This run uses the IHP SG13G2 PDK with a modified .lib file. The gates' delay, capacitance and power values were changed, so the results differ from those of the original IHP SG13G2. The other PDK files (.lef, .gds, wire RC) are unchanged.

<file path="src/rtl/core_pkg.sv">
// Shared types and constants for the decode-stage hazard/forwarding logic.
package core_pkg;

    // Tag register index width. Wide enough for any ADDR_SIZE up to 8.
    // Narrower indices are zero-extended into it.
    localparam int TAG_RD_W = 8;

    // Bit positions inside each 2-bit bypass bus: {fwd_ra, fwd_rb}.
    localparam int BP_RA = 1;
    localparam int BP_RB = 0;

    // x0 is hardwired to zero, so it never forwards and never causes a stall.
    localparam logic [TAG_RD_W-1:0] REG_ZERO = '0;

    // Destination tag carried by each of the EX, MEM and WB stages.
    typedef struct packed {
        logic                valid;
        logic [TAG_RD_W-1:0] rd;
        logic                wr;    // writes rd (ALU/memory write or link write)
        logic                ld;    // load: data is not available until MEM
        logic                link;  // JALX link write: data is not available until WB
    } stage_tag_t;

    localparam stage_tag_t TAG_BUBBLE = '0;

    // True when the stage will deliver a new value for register r.
    function automatic logic tag_produces(input stage_tag_t t,
                                          input logic [TAG_RD_W-1:0] r);
        return t.valid & t.wr & (t.rd == r) & (r != REG_ZERO);
    endfunction

endpackage

</file>
<file path="src/rtl/hazard_fwd_unit_fwd_select.sv">
// Per-operand bypass priority encoder: picks the youngest producer of one
// source register and reports whether its data can be forwarded or must stall.
module fwd_select
    import core_pkg::*;
(
    input  logic [TAG_RD_W-1:0] src,
    input  logic                src_used,
    input  stage_tag_t          ex_tag,
    input  stage_tag_t          mem_tag,
    input  stage_tag_t          wb_tag,
    input  logic                mul_busy,
    output logic                hit_ex,
    output logic                hit_mem,
    output logic                hit_wb,
    output logic                stall
);

    logic prod_ex;
    logic prod_mem;
    logic prod_wb;

    // Load/link flags of the older stages have no effect on the choice:
    // by MEM a load has its data, and by WB a link value is on the write port.
    logic unused_tag_bits;
    assign unused_tag_bits = ^{mem_tag.ld, wb_tag.ld, wb_tag.link};

    assign prod_ex  = tag_produces(ex_tag,  src);
    assign prod_mem = tag_produces(mem_tag, src);
    assign prod_wb  = tag_produces(wb_tag,  src);

    // EX > MEM > WB; a younger producer that cannot forward yet stalls rather
    // than falling back to a stale older value.
    always_comb begin
        hit_ex  = 1'b0;
        hit_mem = 1'b0;
        hit_wb  = 1'b0;
        stall   = 1'b0;
        if (src_used) begin
            if (prod_ex) begin
                if (ex_tag.ld | ex_tag.link | mul_busy) begin
                    stall = 1'b1;
                end else begin
                    hit_ex = 1'b1;
                end
            end else if (prod_mem) begin
                if (mem_tag.link) begin
                    stall = 1'b1;
                end else begin
                    hit_mem = 1'b1;
                end
            end else if (prod_wb) begin
                hit_wb = 1'b1;
            end
        end
    end

endmodule

</file>
<file path="src/rtl/hazard_fwd_unit.sv">
// Decode-stage hazard and forwarding controller for the 5-stage core.
// Tracks EX/MEM/WB destination tags, drives the register-file bypass selects
// and stalls decode on load-use, link-use and multi-cycle multiply hazards.
module hazard_fwd_unit
    import core_pkg::*;
#(
    parameter int ADDR_SIZE = 5,
    parameter int MUL_LAT   = 3
)(
    input  logic                 clk,
    input  logic                 rst_n,
    input  logic                 D_valid,
    input  logic [ADDR_SIZE-1:0] D_ra,
    input  logic [ADDR_SIZE-1:0] D_rb,
    input  logic                 D_use_ra,
    input  logic                 D_use_rb,
    input  logic [ADDR_SIZE-1:0] D_rd,
    input  logic                 D_we,
    input  logic                 D_ld,
    input  logic                 D_link_we,
    input  logic                 D_mul,
    input  logic                 flush_D,
    output logic [1:0]           EX_D_bp,
    output logic [1:0]           MEM_D_bp,
    output logic [1:0]           WB_D_bp,
    output logic                 stall_D,
    output logic                 mul_busy
);

    // Counter only needs to hold MUL_LAT-1.
    localparam int CNT_W = (MUL_LAT > 1) ? $clog2(MUL_LAT) : 1;
    localparam logic [CNT_W-1:0] MUL_LOAD = CNT_W'(MUL_LAT - 1);
    localparam logic [CNT_W-1:0] CNT_ONE  = CNT_W'(1);

    stage_tag_t       ex_tag_p0;
    stage_tag_t       mem_tag_p1;
    stage_tag_t       wb_tag_p2;
    stage_tag_t       ex_nxt;
    stage_tag_t       mem_nxt;
    stage_tag_t       wb_nxt;
    stage_tag_t       d_tag;
    logic [CNT_W-1:0] mul_cnt;
    logic [CNT_W-1:0] mul_cnt_nxt;
    logic             d_accept;
    logic             ra_ex, ra_mem, ra_wb, ra_stall;
    logic             rb_ex, rb_mem, rb_wb, rb_stall;

    assign mul_busy = (mul_cnt != '0);

    // Tag the decode instruction would carry into EX.
    assign d_tag = '{valid: 1'b1,
                     rd:    TAG_RD_W'(D_rd),
                     wr:    D_we | D_link_we,
                     ld:    D_ld,
                     link:  D_link_we};

    fwd_select u_fwd_ra (
        .src      (TAG_RD_W'(D_ra)),
        .src_used (D_valid & D_use_ra),
        .ex_tag   (ex_tag_p0),
        .mem_tag  (mem_tag_p1),
        .wb_tag   (wb_tag_p2),
        .mul_busy (mul_busy),
        .hit_ex   (ra_ex),
        .hit_mem  (ra_mem),
        .hit_wb   (ra_wb),
        .stall    (ra_stall)
    );

    fwd_select u_fwd_rb (
        .src      (TAG_RD_W'(D_rb)),
        .src_used (D_valid & D_use_rb),
        .ex_tag   (ex_tag_p0),
        .mem_tag  (mem_tag_p1),
        .wb_tag   (wb_tag_p2),
        .mul_busy (mul_busy),
        .hit_ex   (rb_ex),
        .hit_mem  (rb_mem),
        .hit_wb   (rb_wb),
        .stall    (rb_stall)
    );

    // A flushed decode instruction is dead, so it can neither stall nor be accepted.
    assign stall_D  = D_valid & ~flush_D & (ra_stall | rb_stall | mul_busy);
    assign d_accept = D_valid & ~flush_D & ~stall_D;

    // Bypass selects; squashed while stalled so the bubble reads nothing.
    always_comb begin
        EX_D_bp  = 2'b00;
        MEM_D_bp = 2'b00;
        WB_D_bp  = 2'b00;
        if (!stall_D) begin
            EX_D_bp[BP_RA]  = ra_ex;
            EX_D_bp[BP_RB]  = rb_ex;
            MEM_D_bp[BP_RA] = ra_mem;
            MEM_D_bp[BP_RB] = rb_mem;
            WB_D_bp[BP_RA]  = ra_wb;
            WB_D_bp[BP_RB]  = rb_wb;
        end
    end

    // Tag advance: a busy multiply holds EX and drains MEM/WB behind it;
    // otherwise the pipe shifts and EX takes the decode tag or a bubble.
    always_comb begin
        ex_nxt  = ex_tag_p0;
        mem_nxt = mem_tag_p1;
        wb_nxt  = wb_tag_p2;
        if (mul_busy) begin
            mem_nxt = TAG_BUBBLE;
            wb_nxt  = mem_tag_p1;
        end else begin
            wb_nxt  = mem_tag_p1;
            mem_nxt = ex_tag_p0;
            ex_nxt  = d_accept ? d_tag : TAG_BUBBLE;
        end
    end

    // Multiply occupancy: load on acceptance, then count down to idle.
    always_comb begin
        mul_cnt_nxt = mul_cnt;
        if (d_accept && D_mul) begin
            mul_cnt_nxt = MUL_LOAD;
        end else if (mul_busy) begin
            mul_cnt_nxt = mul_cnt - CNT_ONE;
        end
    end

    // ---- EX / MEM / WB tag registers and multiply counter ----
    // Reset clears all tags and abandons any multiply in flight.
    always_ff @(posedge clk or negedge rst_n) begin
        if (!rst_n) begin
            ex_tag_p0  <= TAG_BUBBLE;
            mem_tag_p1 <= TAG_BUBBLE;
            wb_tag_p2  <= TAG_BUBBLE;
            mul_cnt    <= '0;
        end else begin
            ex_tag_p0  <= ex_nxt;
            mem_tag_p1 <= mem_nxt;
            wb_tag_p2  <= wb_nxt;
            mul_cnt    <= mul_cnt_nxt;
        end
    end

endmodule

</file>
<file path="config.mk">
export PLATFORM = ihp-sg13g2
export DESIGN_NAME = hazard_fwd_unit
export DESIGN_NICKNAME = d
export VERILOG_FILES = /design/src/rtl/core_pkg.sv /design/src/rtl/hazard_fwd_unit_fwd_select.sv /design/src/rtl/hazard_fwd_unit.sv
export SDC_FILE = /design/constraint.sdc
export NUM_CORES = 1
export LEC_CHECK = 0
export BUFFER_PORTS_ARGS = -buffer_cell sg13g2_buf_2
export CORE_MARGIN = 20
export CORE_UTILIZATION = 50
export CTS_CLUSTER_DIAMETER = 80
export CTS_CLUSTER_SIZE = 4
export DETAILED_ROUTE_END_ITERATION = 8
export GPL_TIMING_DRIVEN = 0
export LIB_FILES = /design/modified/sg13g2_stdcell_typ_1p20V_25C.lib
export PLACE_DENSITY = 0.74
export SLEW_MARGIN = 20
export SYNTH_ARGS = -nofsm -noshare
export SYNTH_HDL_FRONTEND = slang
export SYNTH_SLANG_ARGS = --single-unit
</file>
<file path="constraint.sdc">
create_clock -name clk -period 1.9 [get_ports clk]
set_input_delay 0.095 -clock clk [delete_from_list [all_inputs] [get_ports clk]]
set_output_delay 0.095 -clock clk [all_outputs]
set_load 0.01 [all_outputs]
</file>
<file path="ihp-sg13g2_excerpts/config.mk">
# From ihp-sg13g2/config.mk (excerpt)
# A value set with ?= is a default, which the design's own settings replace.
export DONT_USE_CELLS += \
sg13g2_lgcp_1 \
sg13g2_sighold \
sg13g2_slgcp_1 \
sg13g2_dfrbp_2
export MIN_ROUTING_LAYER    ?= Metal2
export MAX_ROUTING_LAYER    ?= Metal5
</file>
<file path="ihp-sg13g2_excerpts/tech.lef">
# From ihp-sg13g2/lef/sg13g2_tech.lef (excerpt)
LAYER Metal1
  TYPE ROUTING ;
  DIRECTION HORIZONTAL ;
  PITCH 0.42 ;
  WIDTH 0.16 ;
END Metal1
LAYER Metal2
  TYPE ROUTING ;
  DIRECTION VERTICAL ;
  PITCH 0.48 ;
  WIDTH 0.20 ;
END Metal2
LAYER Metal3
  TYPE ROUTING ;
  DIRECTION HORIZONTAL ;
  PITCH 0.42 ;
  WIDTH 0.20 ;
END Metal3
LAYER Metal4
  TYPE ROUTING ;
  DIRECTION VERTICAL ;
  PITCH 0.48 ;
  WIDTH 0.20 ;
END Metal4
LAYER Metal5
  TYPE ROUTING ;
  DIRECTION HORIZONTAL ;
  PITCH 0.42 ;
  WIDTH 0.20 ;
END Metal5
# From ihp-sg13g2/lef/sg13g2_stdcell.lef (excerpt)
SITE CoreSite
  CLASS CORE ;
  SIZE 0.48 BY 3.78 ;
END CoreSite
</file>
<file path="ihp-sg13g2_excerpts/setRC.tcl">
# From ihp-sg13g2/setRC.tcl (excerpt)
# kohm/um and pF/um, for estimates until the routed wires are extracted.
set_layer_rc -layer Metal2 -resistance 2.53519E-03 -capacitance 1.69121E-04
set_layer_rc -layer Metal3 -resistance 1.54329E-03 -capacitance 1.82832E-04
set_layer_rc -layer Metal4 -resistance 6.31424E-04 -capacitance 1.66454E-04
set_layer_rc -layer Metal5 -resistance 6.84051E-04 -capacitance 8.57431E-05
set_wire_rc -signal -resistance 2.07259E-03 -capacitance 1.73072E-04
set_wire_rc -clock -resistance 2.48603E-03 -capacitance 1.44812E-04
</file>
<file path="ihp-sg13g2_excerpts/modified/cells.lib">
/* modified .lib: these are not the original PDK's values */
/* Excerpt of the modified library that the flow read. It holds, for a selection of cell families,
   the type with the most instances after synthesis of run 1. It also covers part of the worst setup
   path after synthesis of run 1. Some of that path's arcs have their delay table, with only the
   index points near the path's slews and loads. Where several tables fit an arc's edges, the
   slowest sets its delay; tables that set no delay on this path are left out. The other tables are
   samples, cut to their first index points. Other cells, attributes and tables are omitted. */
/* /design/modified/sg13g2_stdcell_typ_1p20V_25C.lib (modified) */
library (sg13g2_stdcell_typ_1p20V_25C) {
  delay_model : table_lookup;
  capacitive_load_unit (1,pf);
  leakage_power_unit : "1pW";
  time_unit : "1ns";
  voltage_unit : "1V";
  input_threshold_pct_fall : 50;
  input_threshold_pct_rise : 50;
  nom_voltage : 1.2;
  output_threshold_pct_fall : 50;
  output_threshold_pct_rise : 50;
  slew_lower_threshold_pct_fall : 20;
  slew_lower_threshold_pct_rise : 20;
  slew_upper_threshold_pct_fall : 80;
  slew_upper_threshold_pct_rise : 80;
  power_lut_template (POWER_7x7ds1) {
    variable_1 : input_transition_time;
    variable_2 : total_output_net_capacitance;
  }
  lu_table_template (TIMING_DELAY_7x7ds1) {
    variable_1 : input_net_transition;
    variable_2 : total_output_net_capacitance;
  }
  power_lut_template (passive_POWER_7x1ds1) {
    variable_1 : input_transition_time;
  }
  cell (sg13g2_a21oi_1) {
    area : 9.072;
    cell_leakage_power : 209.493;
    pin (Y) {
      direction : "output";
      function : "!((A1*A2)+B1)";
      max_capacitance : 0.3;
      timing () {
        related_pin : "A1";
        timing_sense : negative_unate;
        timing_type : combinational;
        cell_rise (TIMING_DELAY_7x7ds1) {
          index_1 ("0.0186, 0.0966");
          index_2 ("0.001, 0.0234");
          values ( \
            "0.0802164, 0.305582", \
            "0.124228, 0.361087" \
          );
        }
      }
    }
    pin (A1) {
      direction : "input";
      capacitance : 0.00241114;
      rise_capacitance : 0.00238874;
      fall_capacitance : 0.00243354;
    }
    pin (A2) {
      direction : "input";
      capacitance : 0.00243959;
      rise_capacitance : 0.00247666;
      fall_capacitance : 0.00240253;
    }
    pin (B1) {
      direction : "input";
      capacitance : 0.00230263;
      rise_capacitance : 0.00235904;
      fall_capacitance : 0.00224623;
    }
  }
  cell (sg13g2_and2_1) {
    area : 9.072;
    cell_leakage_power : 129.353;
    pin (X) {
      direction : "output";
      function : "(A*B)";
      max_capacitance : 0.3;
      timing () {
        related_pin : "A";
        timing_sense : positive_unate;
        timing_type : combinational;
        cell_rise (TIMING_DELAY_7x7ds1) {
          index_1 ("0.0186, 0.0966, 0.174");
          index_2 ("0.001, 0.0234, 0.039");
          values ( \
            "0.0669605, 0.136433, 0.180573", \
            "0.0994721, 0.169927, 0.213991", \
            "0.120807, 0.192097, 0.236388" \
          );
        }
      }
    }
    pin (A) {
      direction : "input";
      capacitance : 0.00254256;
      rise_capacitance : 0.00254437;
      fall_capacitance : 0.00254074;
    }
    pin (B) {
      direction : "input";
      capacitance : 0.00253612;
      rise_capacitance : 0.0025895;
      fall_capacitance : 0.00248274;
    }
  }
  cell (sg13g2_buf_1) {
    area : 7.2576;
    cell_leakage_power : 151.134;
    pin (X) {
      direction : "output";
      function : "A";
      max_capacitance : 0.3;
    }
    pin (A) {
      direction : "input";
      capacitance : 0.00262553;
      rise_capacitance : 0.00265957;
      fall_capacitance : 0.0025915;
    }
  }
  cell (sg13g2_buf_4) {
    area : 14.5152;
    pin (X) {
      direction : "output";
      function : "A";
      max_capacitance : 1.2;
      timing () {
        related_pin : "A";
        timing_sense : positive_unate;
        timing_type : combinational;
        cell_fall (TIMING_DELAY_7x7ds1) {
          index_1 ("0.0966, 0.174, 0.3294");
          index_2 ("0.001, 0.0936, 0.156");
          values ( \
            "0.131796, 0.217873, 0.264825", \
            "0.164373, 0.253204, 0.300114", \
            "0.21073, 0.305955, 0.353027" \
          );
        }
      }
    }
    pin (A) {
      direction : "input";
      capacitance : 0.00429449;
      rise_capacitance : 0.00447667;
      fall_capacitance : 0.00411233;
    }
  }
  cell (sg13g2_dfrbpq_1) {
    area : 48.9888;
    cell_leakage_power : 775.984;
    pin (Q) {
      direction : "output";
      function : "IQ";
      max_capacitance : 0.3;
      timing () {
        related_pin : "CLK";
        timing_sense : non_unate;
        timing_type : rising_edge;
        cell_rise (TIMING_DELAY_7x7ds1) {
          index_1 ("0.0186, 0.0966");
          index_2 ("0.001, 0.0234, 0.039");
          values ( \
            "0.153186, 0.217125, 0.259575", \
            "0.190005, 0.254508, 0.297071" \
          );
        }
      }
    }
    pin (CLK) {
      direction : "input";
      capacitance : 0.00265889;
      rise_capacitance : 0.00285058;
      fall_capacitance : 0.00243526;
      internal_power () {
        rise_power (passive_POWER_7x1ds1) {
          index_1 ("0.0186, 0.0966, 0.174");
          values ( \
            "0.00850604, 0.00820859, 0.00822891" \
          );
        }
      }
    }
    pin (D) {
      direction : "input";
      capacitance : 0.00136284;
      rise_capacitance : 0.00135315;
      fall_capacitance : 0.00137253;
    }
    pin (RESET_B) {
      direction : "input";
      capacitance : 0.00488319;
      rise_capacitance : 0.00489273;
      fall_capacitance : 0.00487524;
    }
    ff (IQ,IQN) {
      clear : "RESET_B'";
      clocked_on : "CLK";
      next_state : "D";
    }
  }
  cell (sg13g2_inv_1) {
    area : 5.4432;
    cell_leakage_power : 63.0032;
    pin (Y) {
      direction : "output";
      function : "!(A)";
      max_capacitance : 0.3;
      timing () {
        related_pin : "A";
        timing_sense : negative_unate;
        timing_type : combinational;
        cell_rise (TIMING_DELAY_7x7ds1) {
          index_1 ("0.0186, 0.0966, 0.174");
          index_2 ("0.001, 0.0234");
          values ( \
            "0.0246776, 0.101876", \
            "0.0478001, 0.152855", \
            "0.0593512, 0.193236" \
          );
        }
      }
    }
    pin (A) {
      direction : "input";
      capacitance : 0.00329757;
      rise_capacitance : 0.00335708;
      fall_capacitance : 0.00323807;
    }
  }
  cell (sg13g2_nand2_1) {
    area : 7.2576;
    cell_leakage_power : 109.682;
    pin (Y) {
      direction : "output";
      function : "!(A*B)";
      max_capacitance : 0.3;
      internal_power () {
        related_pin : "B";
        rise_power (POWER_7x7ds1) {
          index_1 ("0.0186, 0.0966, 0.174");
          index_2 ("0.001, 0.0234, 0.039");
          values ( \
            "0.00130434, 0.001403, 0.00138649", \
            "0.00120234, 0.00131197, 0.00131545", \
            "0.00128013, 0.00127074, 0.00129555" \
          );
        }
      }
    }
    pin (A) {
      direction : "input";
      capacitance : 0.00251076;
      rise_capacitance : 0.00254705;
      fall_capacitance : 0.00247447;
    }
    pin (B) {
      direction : "input";
      capacitance : 0.00259096;
      rise_capacitance : 0.00269355;
      fall_capacitance : 0.00248837;
    }
  }
  cell (sg13g2_nand4_1) {
    area : 10.8864;
    pin (Y) {
      direction : "output";
      function : "!(A*B*C*D)";
      max_capacitance : 0.3;
      timing () {
        related_pin : "A";
        timing_sense : negative_unate;
        timing_type : combinational;
        cell_fall (TIMING_DELAY_7x7ds1) {
          index_1 ("0.0186, 0.0966");
          index_2 ("0.001, 0.0234, 0.039");
          values ( \
            "0.0617136, 0.255107, 0.387412", \
            "0.0899465, 0.291061, 0.423862" \
          );
        }
      }
    }
    pin (A) {
      direction : "input";
      capacitance : 0.0024978;
      rise_capacitance : 0.00252515;
      fall_capacitance : 0.00247043;
    }
    pin (B) {
      direction : "input";
      capacitance : 0.002619;
      rise_capacitance : 0.00270307;
      fall_capacitance : 0.00253491;
    }
    pin (C) {
      direction : "input";
      capacitance : 0.00263529;
      rise_capacitance : 0.00273043;
      fall_capacitance : 0.00254016;
    }
    pin (D) {
      direction : "input";
      capacitance : 0.00260943;
      rise_capacitance : 0.0027155;
      fall_capacitance : 0.00250336;
    }
  }
  cell (sg13g2_nor2b_1) {
    area : 9.072;
    cell_leakage_power : 231.859;
    pin (Y) {
      direction : "output";
      function : "!(A+!B_N)";
      max_capacitance : 0.3;
    }
    pin (A) {
      direction : "input";
      capacitance : 0.00301118;
      rise_capacitance : 0.0030873;
      fall_capacitance : 0.00293507;
    }
    pin (B_N) {
      direction : "input";
      capacitance : 0.00233391;
      rise_capacitance : 0.00236501;
      fall_capacitance : 0.00230281;
    }
  }
  cell (sg13g2_nor4_2) {
    area : 21.7728;
    pin (Y) {
      direction : "output";
      function : "!(A+B+C+D)";
      max_capacitance : 0.6;
      timing () {
        related_pin : "D";
        timing_sense : negative_unate;
        timing_type : combinational;
        cell_rise (TIMING_DELAY_7x7ds1) {
          index_1 ("0.0186, 0.0966, 0.174");
          index_2 ("0.001, 0.0468");
          values ( \
            "0.0722284, 0.3943", \
            "0.100383, 0.424016", \
            "0.121116, 0.45569" \
          );
        }
      }
    }
    pin (A) {
      direction : "input";
      capacitance : 0.00593165;
      rise_capacitance : 0.00586312;
      fall_capacitance : 0.00600016;
    }
    pin (B) {
      direction : "input";
      capacitance : 0.00588867;
      rise_capacitance : 0.0058708;
      fall_capacitance : 0.00590654;
    }
    pin (C) {
      direction : "input";
      capacitance : 0.00584222;
      rise_capacitance : 0.00587115;
      fall_capacitance : 0.00581329;
    }
    pin (D) {
      direction : "input";
      capacitance : 0.00569999;
      rise_capacitance : 0.00589024;
      fall_capacitance : 0.00550974;
    }
  }
  cell (sg13g2_o21ai_1) {
    area : 9.072;
    cell_leakage_power : 182.362;
    pin (Y) {
      direction : "output";
      function : "!((A1+A2)*B1)";
      max_capacitance : 0.3;
      timing () {
        related_pin : "A1";
        timing_sense : negative_unate;
        timing_type : combinational;
        cell_rise (TIMING_DELAY_7x7ds1) {
          index_1 ("0.0186, 0.0966");
          index_2 ("0.001, 0.0234");
          values ( \
            "0.0721888, 0.241517", \
            "0.102976, 0.276515" \
          );
        }
      }
    }
    pin (A1) {
      direction : "input";
      capacitance : 0.00340527;
      rise_capacitance : 0.00349882;
      fall_capacitance : 0.00331171;
    }
    pin (A2) {
      direction : "input";
      capacitance : 0.00337401;
      rise_capacitance : 0.00356282;
      fall_capacitance : 0.0031852;
    }
    pin (B1) {
      direction : "input";
      capacitance : 0.00324173;
      rise_capacitance : 0.00333262;
      fall_capacitance : 0.00315084;
    }
  }
  cell (sg13g2_or4_1) {
    area : 14.5152;
    pin (X) {
      direction : "output";
      function : "(A+B+C+D)";
      max_capacitance : 0.3;
      timing () {
        related_pin : "C";
        timing_sense : positive_unate;
        timing_type : combinational;
        cell_rise (TIMING_DELAY_7x7ds1) {
          index_1 ("0.0966, 0.174, 0.3294");
          index_2 ("0.001, 0.0234, 0.039");
          values ( \
            "0.123323, 0.204599, 0.257024", \
            "0.154744, 0.23755, 0.289895", \
            "0.199974, 0.28627, 0.338668" \
          );
        }
      }
    }
    pin (A) {
      direction : "input";
      capacitance : 0.00289839;
      rise_capacitance : 0.00291314;
      fall_capacitance : 0.00288364;
    }
    pin (B) {
      direction : "input";
      capacitance : 0.00279681;
      rise_capacitance : 0.00283612;
      fall_capacitance : 0.00275751;
    }
    pin (C) {
      direction : "input";
      capacitance : 0.00276012;
      rise_capacitance : 0.00281721;
      fall_capacitance : 0.00270303;
    }
    pin (D) {
      direction : "input";
      capacitance : 0.00266816;
      rise_capacitance : 0.00278496;
      fall_capacitance : 0.00255137;
    }
  }
  cell (sg13g2_or4_2) {
    area : 16.3296;
    cell_leakage_power : 290.845;
    pin (X) {
      direction : "output";
      function : "(A+B+C+D)";
      max_capacitance : 0.6;
    }
    pin (A) {
      direction : "input";
      capacitance : 0.00287607;
      rise_capacitance : 0.00288803;
      fall_capacitance : 0.0028641;
    }
    pin (B) {
      direction : "input";
      capacitance : 0.00279455;
      rise_capacitance : 0.00283051;
      fall_capacitance : 0.00275858;
    }
    pin (C) {
      direction : "input";
      capacitance : 0.00275912;
      rise_capacitance : 0.00281369;
      fall_capacitance : 0.00270455;
    }
    pin (D) {
      direction : "input";
      capacitance : 0.00266343;
      rise_capacitance : 0.00278117;
      fall_capacitance : 0.00254569;
    }
  }
  cell (sg13g2_xnor2_1) {
    area : 14.5152;
    cell_leakage_power : 202.558;
    pin (Y) {
      direction : "output";
      function : "!(A^B)";
      max_capacitance : 0.3;
      timing () {
        related_pin : "A";
        timing_sense : positive_unate;
        timing_type : combinational;
        when : "B";
        cell_rise (TIMING_DELAY_7x7ds1) {
          index_1 ("0.0186, 0.0966, 0.174");
          index_2 ("0.001, 0.0234, 0.039");
          values ( \
            "0.0809465, 0.156402, 0.20442", \
            "0.11534, 0.191889, 0.240143", \
            "0.138867, 0.216649, 0.265089" \
          );
        }
      }
      internal_power () {
        related_pin : "B";
        rise_power (POWER_7x7ds1) {
          index_1 ("0.0186, 0.0966");
          index_2 ("0.001, 0.0234, 0.039");
          values ( \
            "0.00875013, 0.00871376, 0.00851524", \
            "0.00837922, 0.00855263, 0.00851049" \
          );
        }
      }
    }
    pin (A) {
      direction : "input";
      capacitance : 0.00680237;
      rise_capacitance : 0.00684253;
      fall_capacitance : 0.00676221;
    }
    pin (B) {
      direction : "input";
      capacitance : 0.00615686;
      rise_capacitance : 0.00618263;
      fall_capacitance : 0.00613108;
    }
  }
}
</file>
The following results are with the modified .lib, not the original.
# Word-level counts from Yosys, hierarchy flattened

Cells that the tools add are included.

Latch bits: 0
Logic and storage cells: 87
Bits in writable memories: 0
Output and inout port bits: 8
Input bits: 25
Memory bits (read-only): 0
Memories: 0
Register bits: 35

Multiplexer cells: 35
Reduce and logical (&&, ||, !) cells: 5
Equality and inequality tests: 6
Divide/modulo/power cells: 0
Add/subtract/negate cells: 1
Shift operators: 0
Multiply operators: 0
$lt $le $gt $ge: 0
Bitwise gates (word level): 27

Operator list:

| kind                                                                | number |
|---|---|
| 8-bit by 5-bit equality test with 1-bit output                      | 6 |
| 1-bit 2-to-1 mux                                                    | 28 |
| 12-bit 2-to-1 mux                                                   | 2 |
| 1-bit AND                                                           | 20 |
| 8-bit nonzero test                                                  | 2 |
| 2-bit 2-to-1 mux                                                    | 5 |
| 1-bit bitwise OR                                                    | 5 |
| 2-bit nonzero test                                                  | 2 |
| 1-bit inverter                                                      | 2 |
| 2-bit by 1-bit subtractor with 2-bit output (second input constant) | 1 |
| 1-bit logical AND                                                   | 1 |

# Depth between registers and ports, before layout

Gate-level depths: netlist of run 1.

Depth in word-level cells: 13
Depth in mapped cells: 9
Mapped depth without buffers: 7

# Modules after synthesis

A second synthesis of run 1 with hierarchy kept.

Cell total of the unflattened synthesis: 202
Area, all modules: 3215.1 um^2

Modules (own cells, without submodules):

| module          | cells an instance | sequential area each (um^2) | area each (um^2) | times used |
|---|---|---|---|---|
| hazard_fwd_unit | 84                | 1420.7                      | 1890.6           | 1 |
| fwd_select      | 59                | 0.0                         | 662.3            | 2 |

# Least setup slack after synthesis of run 1

No wires, ideal clock.

Path type: register -> register
Start: register ex_tag_p0[5] in the netlist's numbering
End: register ex_tag_p0[0] in the netlist's numbering
Setup slack: 0.485 ns
Arrival time: 1.288 ns
Required time: 1.773 ns
Period minus slack after synthesis: 1.415 ns
Cell stages (with the launch flop): 9
Path buffers: 2
Setup time: 0.127 ns
Path through: dfrbpq_1 xnor2_1 nand4_1 nor4_2 or4_1 nand4_1 buf_4 buf_8 o21ai_1

Longest elaborated chain between the ends: 11
Elaborated cells between the ends (all ways): 16
Classes of those cells: eq/ne: 2; mux: 5; bitwise: 9

Ends and longest elaborated chain:

| element                                        | RTL line                         | text |
|---|---|---|
| start: declaration                             | hazard_fwd_unit.sv:35            | `stage_tag_t ex_tag_p0;` |
| start signal: assignment                       | hazard_fwd_unit.sv:137           | `ex_tag_p0 <= ex_nxt;` |
| 8-bit by 5-bit equality test with 1-bit output | core_pkg.sv:29                   | `return t.valid & t.wr & (t.rd == r) & (r != REG_ZERO);` |
| 1-bit AND (2 in series)                        | core_pkg.sv:29                   |  |
| 1-bit 2-to-1 mux                               | hazard_fwd_unit_fwd_select.sv:39 | `if (prod_ex) begin` |
| 1-bit 2-to-1 mux                               | hazard_fwd_unit_fwd_select.sv:38 | `if (src_used) begin` |
| 1-bit bitwise OR (*) (2 in series)             | hazard_fwd_unit.sv:84            | `assign stall_D = D_valid & ~flush_D & (ra_stall \| rb_stall \| mul_busy);` |
| 1-bit AND (*)                                  | hazard_fwd_unit.sv:84            |  |
| 1-bit inverter (*)                             | hazard_fwd_unit.sv:85            | `assign d_accept = D_valid & ~flush_D & ~stall_D;` |
| 1-bit AND (*)                                  | hazard_fwd_unit.sv:85            |  |
| 12-bit 2-to-1 mux (*)                          | hazard_fwd_unit.sv:114           | `ex_nxt = d_accept ? d_tag : TAG_BUBBLE;` |

Mark *: on every way between the ends. The rest lies on a longest branch, timed or not.
A chain may end at the register's enable or synchronous reset.

# Worst setup path after layout of run 1

Start: register ex_tag_p0[5] in the netlist's numbering
End: output MEM_D_bp[1]

Longest elaborated chain between the ends: 9
Elaborated cells between the ends (all ways): 16
Classes of those cells: eq/ne: 2; mux: 7; bitwise: 7

Ends and longest elaborated chain:

| element                                        | RTL line                         | text |
|---|---|---|
| 8-bit by 5-bit equality test with 1-bit output | core_pkg.sv:29                   |  |
| 1-bit AND (2 in series)                        | core_pkg.sv:29                   |  |
| 1-bit 2-to-1 mux                               | hazard_fwd_unit_fwd_select.sv:39 |  |
| 1-bit 2-to-1 mux                               | hazard_fwd_unit_fwd_select.sv:38 |  |
| 1-bit bitwise OR (2 in series)                 | hazard_fwd_unit.sv:84            |  |
| 1-bit AND                                      | hazard_fwd_unit.sv:84            |  |
| 2-bit 2-to-1 mux (*)                           | hazard_fwd_unit.sv:92            | `if (!stall_D) begin` |
| end: declaration                               | hazard_fwd_unit.sv:24            | `output logic [1:0] MEM_D_bp,` |

Marked as above.

# Cells and area after synthesis of run 1, for the excerpt's cell types

Instances and area:

| cell type        | number | area (um^2) |
|---|---|---|
| dfrbpq_1         | 26     | 1273.7 |
| xnor2_1          | 26     | 377.4 |
| nand2_1          | 22     | 159.7 |
| and2_1           | 11     | 99.8 |
| o21ai_1          | 11     | 99.8 |
| nand4_1          | 10     | 108.9 |
| a21oi_1          | 7      | 63.5 |
| nor2b_1          | 4      | 36.3 |
| inv_1            | 3      | 16.3 |
| nor4_2           | 2      | 43.5 |
| or4_2            | 2      | 32.7 |
| or4_1            | 2      | 29.0 |
| buf_1            | 2      | 14.5 |
| buf_4            | 1      | 14.5 |
| other types (12) | 25     | 270.3 |
| all cells        | 154    | 2640.0 |

# Cell delays on the worst setup path before layout of run 1

No wires, ideal clock.

Path type: register -> register
Launch clock arrival: 0.0000 ns

Arcs:

| cell type | pins   | edges      | input transition (ns) | fanout | load capacitance (pF) | arc delay (ns) |
|---|---|---|---|---|---|---|
| dfrbpq_1  | CLK->Q | rise->rise | 0.0000                | 4      | 0.0188                | 0.1950 |
| xnor2_1   | A->Y   | rise->rise | 0.0837                | 1      | 0.0027                | 0.1155 |
| nand4_1   | D->Y   | rise->fall | 0.0649                | 2      | 0.0081                | 0.1673 |
| nor4_2    | D->Y   | fall->rise | 0.1399                | 4      | 0.0107                | 0.1820 |
| or4_1     | C->X   | rise->rise | 0.1886                | 2      | 0.0051                | 0.1741 |
| nand4_1   | A->Y   | rise->fall | 0.0450                | 1      | 0.0041                | 0.0985 |
| buf_4     | A->X   | fall->fall | 0.1026                | 7      | 0.0251                | 0.1568 |
| buf_8     | A->X   | fall->fall | 0.0482                | 10     | 0.0322                | 0.1164 |
| o21ai_1   | A1->Y  | fall->rise | 0.0376                | 1      | 0.0014                | 0.0824 |

Arrival time: 1.2880 ns
Required time: 1.7734 ns
Setup slack: 0.4854 ns

The following results are with the modified .lib, not the original.
==> out/results.ini, run 1 <==
[timing]
final-max-slew-violation-count = 0
fin_crit_sh_pct = 115
hold_violations = 0
fin_skew_ns = 0.00493
tightest_slew_ns = 0.374
final.setup.worst_slack_ns = -0.284
fmax_mhz = 458
max-slew-margin-rel_pct = 85.1
fanout_violations = 0
fin_crit_ns = 2.18
rsz0062_at_grt = true
finalSetupViolCount = 10
holdWs_ns = 0.0143

[floorplanning]
core-area_mm2 = 0.00493
start_util_pct = 53.5
dieArea_mm2 = 0.0127
io_pins = 33
die_x_um = 113
die_y_um = 113
row_count = 18
tapCellCount = 0

[clock_tree]
clock-sinks = 26
htreeDepth = 2
cts_tree = built
clkLatencyLatePin_ns = 0.27
cts_buffers = 5
clockBufferDepth = 2
cts-root-buf = buf_4
clkSlewWorstSetupHoldPaths_ns = 0.06

[detailed_routing]
routed-wl-metal4_um = 400
wl_per_cell_um = 27.3
vias = 1338
dr.first_iter.drc_count = 88
drc = 0
wl_mm = 5.93
drt-pass1-iter-count = 4
via_per_inst = 6.17
metal3_length_mm = 2.31
wl_metal2_mm = 3.22
antenna_left = 0

[synth]
synth_nets = 179
netlist.area_leader.share_pct = 48.2
synth_cell_types = 26
syn_area_mm2 = 0.00264
synthCells = 154
yosysTopAreaCell = dfrbpq_1
synthXorXnorAreaFrac_pct = 15.4
muxShareOfSynthArea_pct = 0
synth.area.top_cells = dfrbpq_1 48%, xnor2_1 14%, nand2_1 6.0%
synth_comb_area_leader = simple AND/OR/NAND/NOR gates
synth-seq-cells = 26
ys_seq_area_share_pct = 48.2
synthSimpleGateAreaFrac_pct = 27.3
yosys_warnings = 1
synth_compound_area_share_pct = 6.19
avgSynthCellArea_um2 = 17.1

[critical_path]
crit_type = flop to output port
cp-start-kind = flop
required_ns = 1.80
r2r_start = ex_tag_p0[5]
cp-end-kind = output port
r2r_setup_slack_ns = -0.13
critPathLaunch = ex_tag_p0[5]
reg2reg_depth = 11
regToRegEndpoint = ex_tag_p0[3]
critPathCapture = MEM_D_bp[1]
crit_arrival_ns = 2.09
cp_max_fo = 4

[hold_path]
worstHoldPathType = input port to flop
min-delay-start = D_rd[2]
hold_depth = 3

[finish]
final_cells = 217
num-nets-final = 242
diodes = 0
post-route-util_pct = 68.3
drive_gt1_share_pct = 30.9
area_delta_synth_final_pct = 27.6

[grt]
first_global_vias = 1314
groute.usage.overall_pct = 6.44
antenna_found_initial = 0
grt_pass1_wl_mm = 8.73
grt_start_max_net_pins = 9
overflow = 0

[placement]
dpl.hpwl_mm = 4.27
placed_cells = 194
gp_congestion = 0.504
portBuffers = 32

[status]
violations = setup timing
status = complete, but fails checks

[pwr]
total_power_mw = 1.00
p_int_mw = 0.782
switchingPower_mw = 0.221
peakVddDrop_mv = 4.94
seq_power_share_pct = 62.0
swShare_pct = 22.0
p_leak_nw = 166
powerDensity_mw_per_mm2 = 298
clock_power_share_pct = 21.6
p_comb_share_pct = 16.5

[flow_run]
cap_violations = 0

[kinds of logic after synthesis]
family	Yosys count
DFF	26
buffers and inverters	8
xor gates and xnor gates	28
and+or+nand+nor	74
AOI/OAI and AO/OA	18
[power groups by stage]
| stage | combinational (mW) | clock (mW) | sequential, mW |
|---|---|---|---|
| floorplan | 0.0699 | 0 | 0.626 |
| global placement | 0.114 | 0 | 0.629 |
| detailed placement | 0.123 | 0 | 0.631 |
| CTS | 0.135 | 0.215 | 0.622 |
| global route | 0.179 | 0.239 | 0.624 |
| finish | 0.165 | 0.216 | 0.622 |
[area by class of cell]
| type | instances | area [um^2] |
|---|---|---|
| Timing Repair Buffer | 57 | 601 |
| Buffer | 3 | 38.1 |
| Multi-Input combinational cell | 120 | 1340 |
| Inverter | 4 | 23.6 |
| Sequential cell | 26 | 1280 |
| Fill cell | 238 | 1560 |
| Clock buffer | 7 | 87.1 |
[cells in the mapped netlist (all sizes together)]
| master | instances |
|---|---|
| buf | 4 |
| nand3 | 7 |
| nor2 | 2 |
| nand2 | 22 |
| xor2 | 2 |
| and2 | 11 |
| or4 | 4 |
| inv | 4 |
| dfrbpq | 26 |
| or3 | 1 |
| nor3 | 2 |
| nor4 | 5 |
| a21oi | 7 |
| nor2b | 5 |
| nand2b | 5 |
| nand4 | 10 |
| o21ai | 11 |
| xnor2 | 26 |
[routing by layer]
metal / track usage (%) / part of all wire (%) / vias to the layer above
Metal1: - / - / 675
Metal2: 17.1 / 54 / 610
Metal3: 9.02 / 39 / 53
Metal4: 0.848 / 6.8 / 0
Metal5: 0 / 0 / -
[worst min-delay path by stage]
stage / endpoint / slack (ns)
after floorplan: ex_tag_p0[0] / 0.19
after global placement: wb_tag_p2[11] / 0.21
after detailed placement: wb_tag_p2[11] / 0.21
after CTS: ex_tag_p0[4] / 0.008
after global routing: ex_tag_p0[4] / 0.003
final: ex_tag_p0[5] / 0.01
[layout by cell type, fill, tap and decap left out]
cell type,count
nor2_1,1
o21ai_1,11
nand3_1,7
or4_2,2
dfrbpq_1,22
xor2_1,2
inv_2,1
a21oi_2,7
nand2b_1,5
or4_1,2
nor2b_2,1
buf_16,2
buf_2,35
and2_1,11
nand2_1,22
nor4_1,2
nor4_2,3
buf_1,20
nor2b_1,4
nor3_1,1
inv_1,3
or3_1,1
xnor2_1,26
buf_8,3
dfrbpq_2,4
nand4_1,10
nor3_2,1
buf_4,7
nor2_2,1
[registers in the layout (all words and copies together) (netlist names)]
register / count
mem_tag_p1: 8
ex_tag_p0: 9
wb_tag_p2: 7
mul_cnt: 2
[worst max-delay path, cell delays in order, from the launching register on]
cell and delay [ns]:
dfrbpq_2 0.22, xnor2_1 0.11, nand4_1 0.22, nor4_2 0.24, or4_1 0.23, nand4_1 0.18, buf_4 0.20, buf_2 0.13
a21oi_2 0.14, buf_2 0.16
[repair_timing]
| item | CTS | global route |
|---|---|---|
| hold buffers | 0 | 0 |
| pin swaps | 4 | 10 |
| setup buffers | 11 | 7 |
| endpoints found under the setup margin | 13 | 12 |
| gates resized for setup | 12 | 16 |
| gates cloned | 0 | 0 |
[stage by stage]
stage / cell area, um^2 / worst slack, ns / setup TNS, ns
2_1_floorplan: 2640 / 0.485 / 0
3_3_place_gp: 2930 / 0.202 / 0
3_5_place_dp: 2990 / -0.151 / -0.493
4_1_cts: 3200 / -0.159 / -0.851
5_1_grt: 3370 / -0.414 / -3.40
6_report: 3370 / -0.284 / -2.02
Power figures use the tool's default switching activity.
==> inputs of run 2 (changes only) <==
- REMOVE_ABC_BUFFERS: unset -> 1
The following results are with the modified .lib, not the original.
==> run 2 against run 1 <==
  * The flow still finishes with violations (setup timing)
  * Die area unchanged
  * Largest cell class unchanged
  * Core utilization down 2.0 points
  * Global-route usage down 0.34 points
  * Sequential power about the same
  * Count of clock-buffer cells in the layout unchanged
  * Fmax up 8.4%
  * Setup slack better by 0.17 ns
  * Via count down 3.5%
  * Clock skew up 0.0034 ns
  * First-iteration DRC count down 52%
==> out/results.ini, run 2 (synthesis results as in run 1) <==
[status]
status = complete, but fails checks
violations = setup timing

[floorplanning]
die_x_um = 113  ; unchanged
row_count = 18  ; unchanged
tapCellCount = 0  ; unchanged
dieArea_mm2 = 0.0127  ; unchanged
die_y_um = 113  ; unchanged
start_util_pct = 53.5  ; unchanged
io_pins = 33  ; unchanged
core-area_mm2 = 0.00493  ; unchanged

[detailed_routing]
via_per_inst = 5.98  ; -3.1%
wl_mm = 5.31  ; -10%
drt-pass1-iter-count = 4  ; unchanged
wl_per_cell_um = 24.6  ; -10%
antenna_left = 0  ; unchanged
dr.first_iter.drc_count = 42  ; -52%
vias = 1291  ; -3.5%
drc = 0  ; unchanged

[finish]
num-nets-final = 241  ; -0.41%
n_fill_cell = 247  ; +3.8%
diodes = 0  ; unchanged
top_regs = ex_tag_p0 (9), mem_tag_p1 (8), wb_tag_p2 (7)
multi_input_area_mm2 = 0.00133  ; -0.41%
final_cell_mix = 33 x buf_2, 26 x xnor2_1, 24 x buf_1
drive_gt1_share_pct = 29.2  ; -1.7 points
largest_register_ffs = 9  ; unchanged
ff_latch_area_mm2 = 0.00128  ; +0.28%
regMostFlops = ex_tag_p0
layout_commonest_cell = buf_2
area_delta_synth_final_pct = 24.0

[critical_path]
cp_max_fo = 6  ; +2
required_ns = 1.80  ; about the same
r2r_setup_slack_ns = 0.09  ; +0.22 ns
critPathCapture = stall_D
crit_arrival_ns = 1.92  ; -0.17 ns
cp-end-kind = output port
r2r_start = ex_tag_p0[5]
cp-start-kind = flop
crit_type = flop to output port
regToRegEndpoint = ex_tag_p0[5]
reg2reg_depth = 9  ; -2
critPathLaunch = ex_tag_p0[5]

[hold_path]
worstHoldPathType = input port to flop
min-delay-start = D_ld

[clock_tree]
clkLatencyLatePin_ns = 0.27  ; about the same
clockBufferDepth = 2  ; unchanged
clkSlewWorstSetupHoldPaths_ns = 0.07  ; about the same
cts_buffers = 5  ; unchanged
htreeDepth = 2  ; unchanged
cts-root-buf = buf_4
cts_tree = built
clock-sinks = 26  ; unchanged

[timing]
final.setup.worst_slack_ns = -0.115  ; +0.169 ns
rsz0062_at_grt = true
max-slew-margin-rel_pct = 88.1  ; +3.0 points
fin_crit_ns = 2.01  ; -0.169 ns
tightest_slew_ns = 0.298  ; -0.0759 ns
fmax_mhz = 496  ; +8.4%
fin_crit_sh_pct = 106  ; -8.9 points
fin_setup_tns_ns = -0.555  ; +1.47 ns
hold_violations = 0  ; unchanged
fin_skew_ns = 0.00830  ; +0.00337 ns
fanout_violations = 0  ; unchanged
finalSetupViolCount = 6  ; -4
holdWs_ns = 0.0134  ; -0.000933 ns
final-max-slew-violation-count = 0  ; unchanged

[pwr]
p_leak_nw = 169  ; +1.6%
powerDensity_mw_per_mm2 = 298  ; +0.22%
total_power_mw = 0.977  ; -2.6%
peakVddDrop_mv = 2.80  ; -43%

[grt]
grt_start_max_net_pins = 9  ; unchanged
groute.usage.overall_pct = 6.10  ; -0.34 points
overflow = 0  ; unchanged
first_global_vias = 1319  ; +0.38%
grt_pass1_wl_mm = 8.45  ; -3.2%
antenna_found_initial = 0  ; unchanged

[placement]
dpl.hpwl_mm = 4.21  ; -1.3%
portBuffers = 32  ; unchanged
gp_congestion = 0.511  ; +1.4%

[flow_run]
cap_violations = 0  ; unchanged

## run 2: changes by cell type in the layout (fill, tap and decap cells not counted), sizes merged
| cell | delta |
|---|---|
| buf | -1 |
## run 2: metal layers
layer	part of all wire (%)	vias to the layer above	track usage, %	wire, um
Metal2	54	580	15.7	2880
Metal1	-	674	-	-
Metal3	42	37	9.28	2220
Metal5	0	-	0	0
Metal4	4.0	0	0.270	212
## run 2: metrics by stage
stage	std cells	worst slack [ns]	util, %	area, um^2
floorplan	150	0.0555	-	2590
global placement	182	-0.450	58.4	2880
detailed placement	193	-0.418	60.0	2960
CTS	213	-0.152	65.6	3230
global route	216	-0.229	66.4	3270
finish	216	-0.115	66.4	3270
## run 2: timing repair
action | in CTS | in global routing
cloned | 0 | 0
gates resized for setup | 22 | 6
pin swaps | 7 | 5
setup buffers | 13 | 4
setup endpoints to repair | 17 | 16
hold buffers | 0 | 0
## run 2: final cells by class
type / count / share of cell area, %
repair buffers: 59 / 16.6
clock buffers: 7 / 2.66
flip-flops and latches: 26 / 39.2
multi-input cells: 120 / 40.7
inverters: 4 / 0.721
## run 2: worst min path at each step
stage | endpoint | cells after the start
after CTS | ex_tag_p0[1] | 3
after detailed placement | wb_tag_p2[2] | 0
after global placement | wb_tag_p2[11] | 0
after floorplan | ex_tag_p0[0] | 0
final | ex_tag_p0[1] | 3
after global routing | ex_tag_p0[1] | 3
## run 2: worst max-delay path, stage by stage (launching register included)
cell and delay [ns]:
dfrbpq_2 0.22, xnor2_1 0.11, nand4_1 0.23, nor4_2 0.23, or4_1 0.18, nand4_1 0.19, buf_4 0.20, buf_8 0.12
and2_1 0.07, buf_2 0.11
## run 2: power by group
part | internal (mW) | switching [mW] | total (mW)
sequential | 0.602 | 0.0195 | 0.622
clock | 0.0977 | 0.111 | 0.209
combinational | 0.0699 | 0.0757 | 0.146
total | 0.770 | 0.207 | 0.977
==> inputs of run 3 (changes only) <==
- SETUP_SLACK_MARGIN: unset -> 0.02
The following results are with the modified .lib, not the original.
==> run 3 against run 2 <==
  * The run still ends with setup timing unresolved
  * Largest power group unchanged
  * Highest routed layer unchanged
  * Clock skew about the same
  * Final cell count unchanged
  * Combinational power is essentially flat
==> out/results.ini, run 3 (synthesis results as in run 1) <==
[status]
status = complete, but fails checks
violations = setup timing

[timing]
tightest_slew_ns = 0.298  ; unchanged
fin_skew_ns = 0.00830  ; +0.00000189 ns
fanout_violations = 0  ; unchanged
max-slew-margin-rel_pct = 88.1  ; unchanged
final-max-slew-violation-count = 0  ; unchanged
hold_violations = 0  ; unchanged
fin_crit_ns = 2.01  ; -0.000106 ns
fmax_mhz = 496  ; about the same
finalSetupViolCount = 6  ; unchanged
final.setup.worst_slack_ns = -0.115  ; +0.000106 ns
fin_crit_sh_pct = 106  ; about the same
rsz0062_at_grt = true

[grt]
busiest_layer = Metal2
groute.usage.overall_pct = 6.10  ; unchanged
grtUsagemetal4_pct = 0.270  ; unchanged
first_global_vias = 1319  ; unchanged
grt_use_metal2_pct = 15.7  ; unchanged
grt_pass1_wl_mm = 8.45  ; unchanged
grt_start_max_net_pins = 9  ; unchanged
use_metal3_pct = 9.28  ; unchanged
overflow = 0  ; unchanged
antenna_found_initial = 0  ; unchanged

[finish]
top_regs = ex_tag_p0 (9), mem_tag_p1 (8), wb_tag_p2 (7)
diodes = 0  ; unchanged
post-route-util_pct = 66.4  ; unchanged
num-nets-final = 241  ; unchanged
layout_commonest_cell = buf_2
n_fill_cell = 247  ; unchanged
area_delta_synth_final_pct = 24.0  ; unchanged
final_cell_area_mm2 = 0.00327  ; unchanged
drive_gt1_share_pct = 29.2  ; unchanged
final_cell_mix = 33 x buf_2, 26 x xnor2_1, 24 x buf_1
regMostFlops = ex_tag_p0
largest_register_ffs = 9  ; unchanged

[floorplanning]
io_pins = 33  ; unchanged
die_y_um = 113  ; unchanged
tapCellCount = 0  ; unchanged
row_count = 18  ; unchanged
dieArea_mm2 = 0.0127  ; unchanged
die_x_um = 113  ; unchanged
core-area_mm2 = 0.00493  ; unchanged
start_util_pct = 53.5  ; unchanged

[critical_path]
cp-end-kind = output port
crit_buf_inv = 3  ; unchanged
crit_type = flop to output port
crit_arrival_ns = 1.92  ; about the same
worst_path_largest_cell_delay_ns = 0.23  ; about the same
slowest_stage = nand4_1
cp_max_fo = 6  ; unchanged
cpMostUsedCell = nand4_1
path_cells = xnor2_1, nand4_1, nor4_2, or4_1, nand4_1, buf_4, buf_8, and2_1, buf_2
required_ns = 1.80  ; about the same
cp-start-kind = flop
crit_family = simple AND/OR/NAND/NOR gates

[detailed_routing]
vias = 1292  ; +0.077%
via_per_inst = 5.98  ; about the same
antenna_left = 0  ; unchanged
drt-pass1-iter-count = 4  ; unchanged
wl_mm = 5.32  ; +0.15%
wl_per_cell_um = 24.6  ; +0.15%
drc = 0  ; unchanged
dr.first_iter.drc_count = 43  ; +2.4%

[clock_tree]
cts_tree = built
htreeDepth = 2  ; unchanged
cts_buffers = 5  ; unchanged
clockBufferDepth = 2  ; unchanged
clkLatencyLatePin_ns = 0.27  ; about the same
cts-root-buf = buf_4
clkSlewWorstSetupHoldPaths_ns = 0.07  ; about the same
clock-sinks = 26  ; unchanged

[placement]
portBuffers = 32  ; unchanged
place_area_mm2 = 0.00296  ; unchanged
place_ws_ns = -0.418  ; unchanged
gp_congestion = 0.511  ; unchanged
dpl.hpwl_mm = 4.21  ; unchanged

[flow_run]
cap_violations = 0  ; unchanged

[pwr]
peakVddDrop_mv = 2.80  ; about the same
powerDensity_mw_per_mm2 = 298  ; about the same
total_power_mw = 0.977  ; about the same
p_leak_nw = 169  ; about the same

[hold_path]
worstHoldPathType = input port to flop

[run 3: cell counts in the layout (fill, tap and decap cells not counted)]
No cell type changed its count.
[run 3: layout make-up]
cell class	count	area, um^2	area share (%)
timing repair buffer	59	544	16.6
inverter	4	23.6	0.721
clock buffer	7	87.1	2.66
multi-input combinational	120	1330	40.7
sequential	26	1280	39.2
[run 3: stage by stage]
stage               setup TNS (ns)  hold WS, ns  cells
finish                      -0.555       0.0136    216
global route                 -1.29      0.00106    216
CTS                          -1.02      0.00587    213
detailed placement           -4.55        0.218    193
global placement             -4.39        0.210    182
floorplan                        0        0.190    150
[run 3: where the power goes]
group          internal [mW]  switching [mW]
clock network         0.0977           0.111
registers              0.602          0.0195
logic                 0.0699          0.0758
[run 3: timing repair]
action	CTS	global route
pin swaps	7	6
setup endpoints to repair	17	16
hold buffers	0	0
setup buffers	13	4
endpoints found under the hold margin	0	0
gates resized for setup	22	6
[run 3: layer usage]
layer,part of all wire [%],routed length (um),up-vias
Metal3,42,2220,37
Metal1,-,-,673
Metal5,0,0,-
Metal4,4.0,215,0
Metal2,54,2880,582
[run 3: path summary, 6_finish.rpt]
path                       cells after the start      endpoint  slack (ns)           from
setup / recovery                               9       stall_D       -0.11   ex_tag_p0[5]
hold / removal                                 3  ex_tag_p0[1]        0.01           D_ld
setup reg to reg                               9  ex_tag_p0[5]        0.10   ex_tag_p0[5]
hold reg to reg                                0  wb_tag_p2[2]        0.22  mem_tag_p1[2]
max in group asynchronous                      4  ex_tag_p0[4]        0.95          rst_n
min in group asynchronous                      2    mul_cnt[1]        0.21          rst_n
[run 3: tightest hold or removal path: stages]
cell     delay, ns
buf_2         0.08
nand2_1       0.04
o21ai_1       0.05
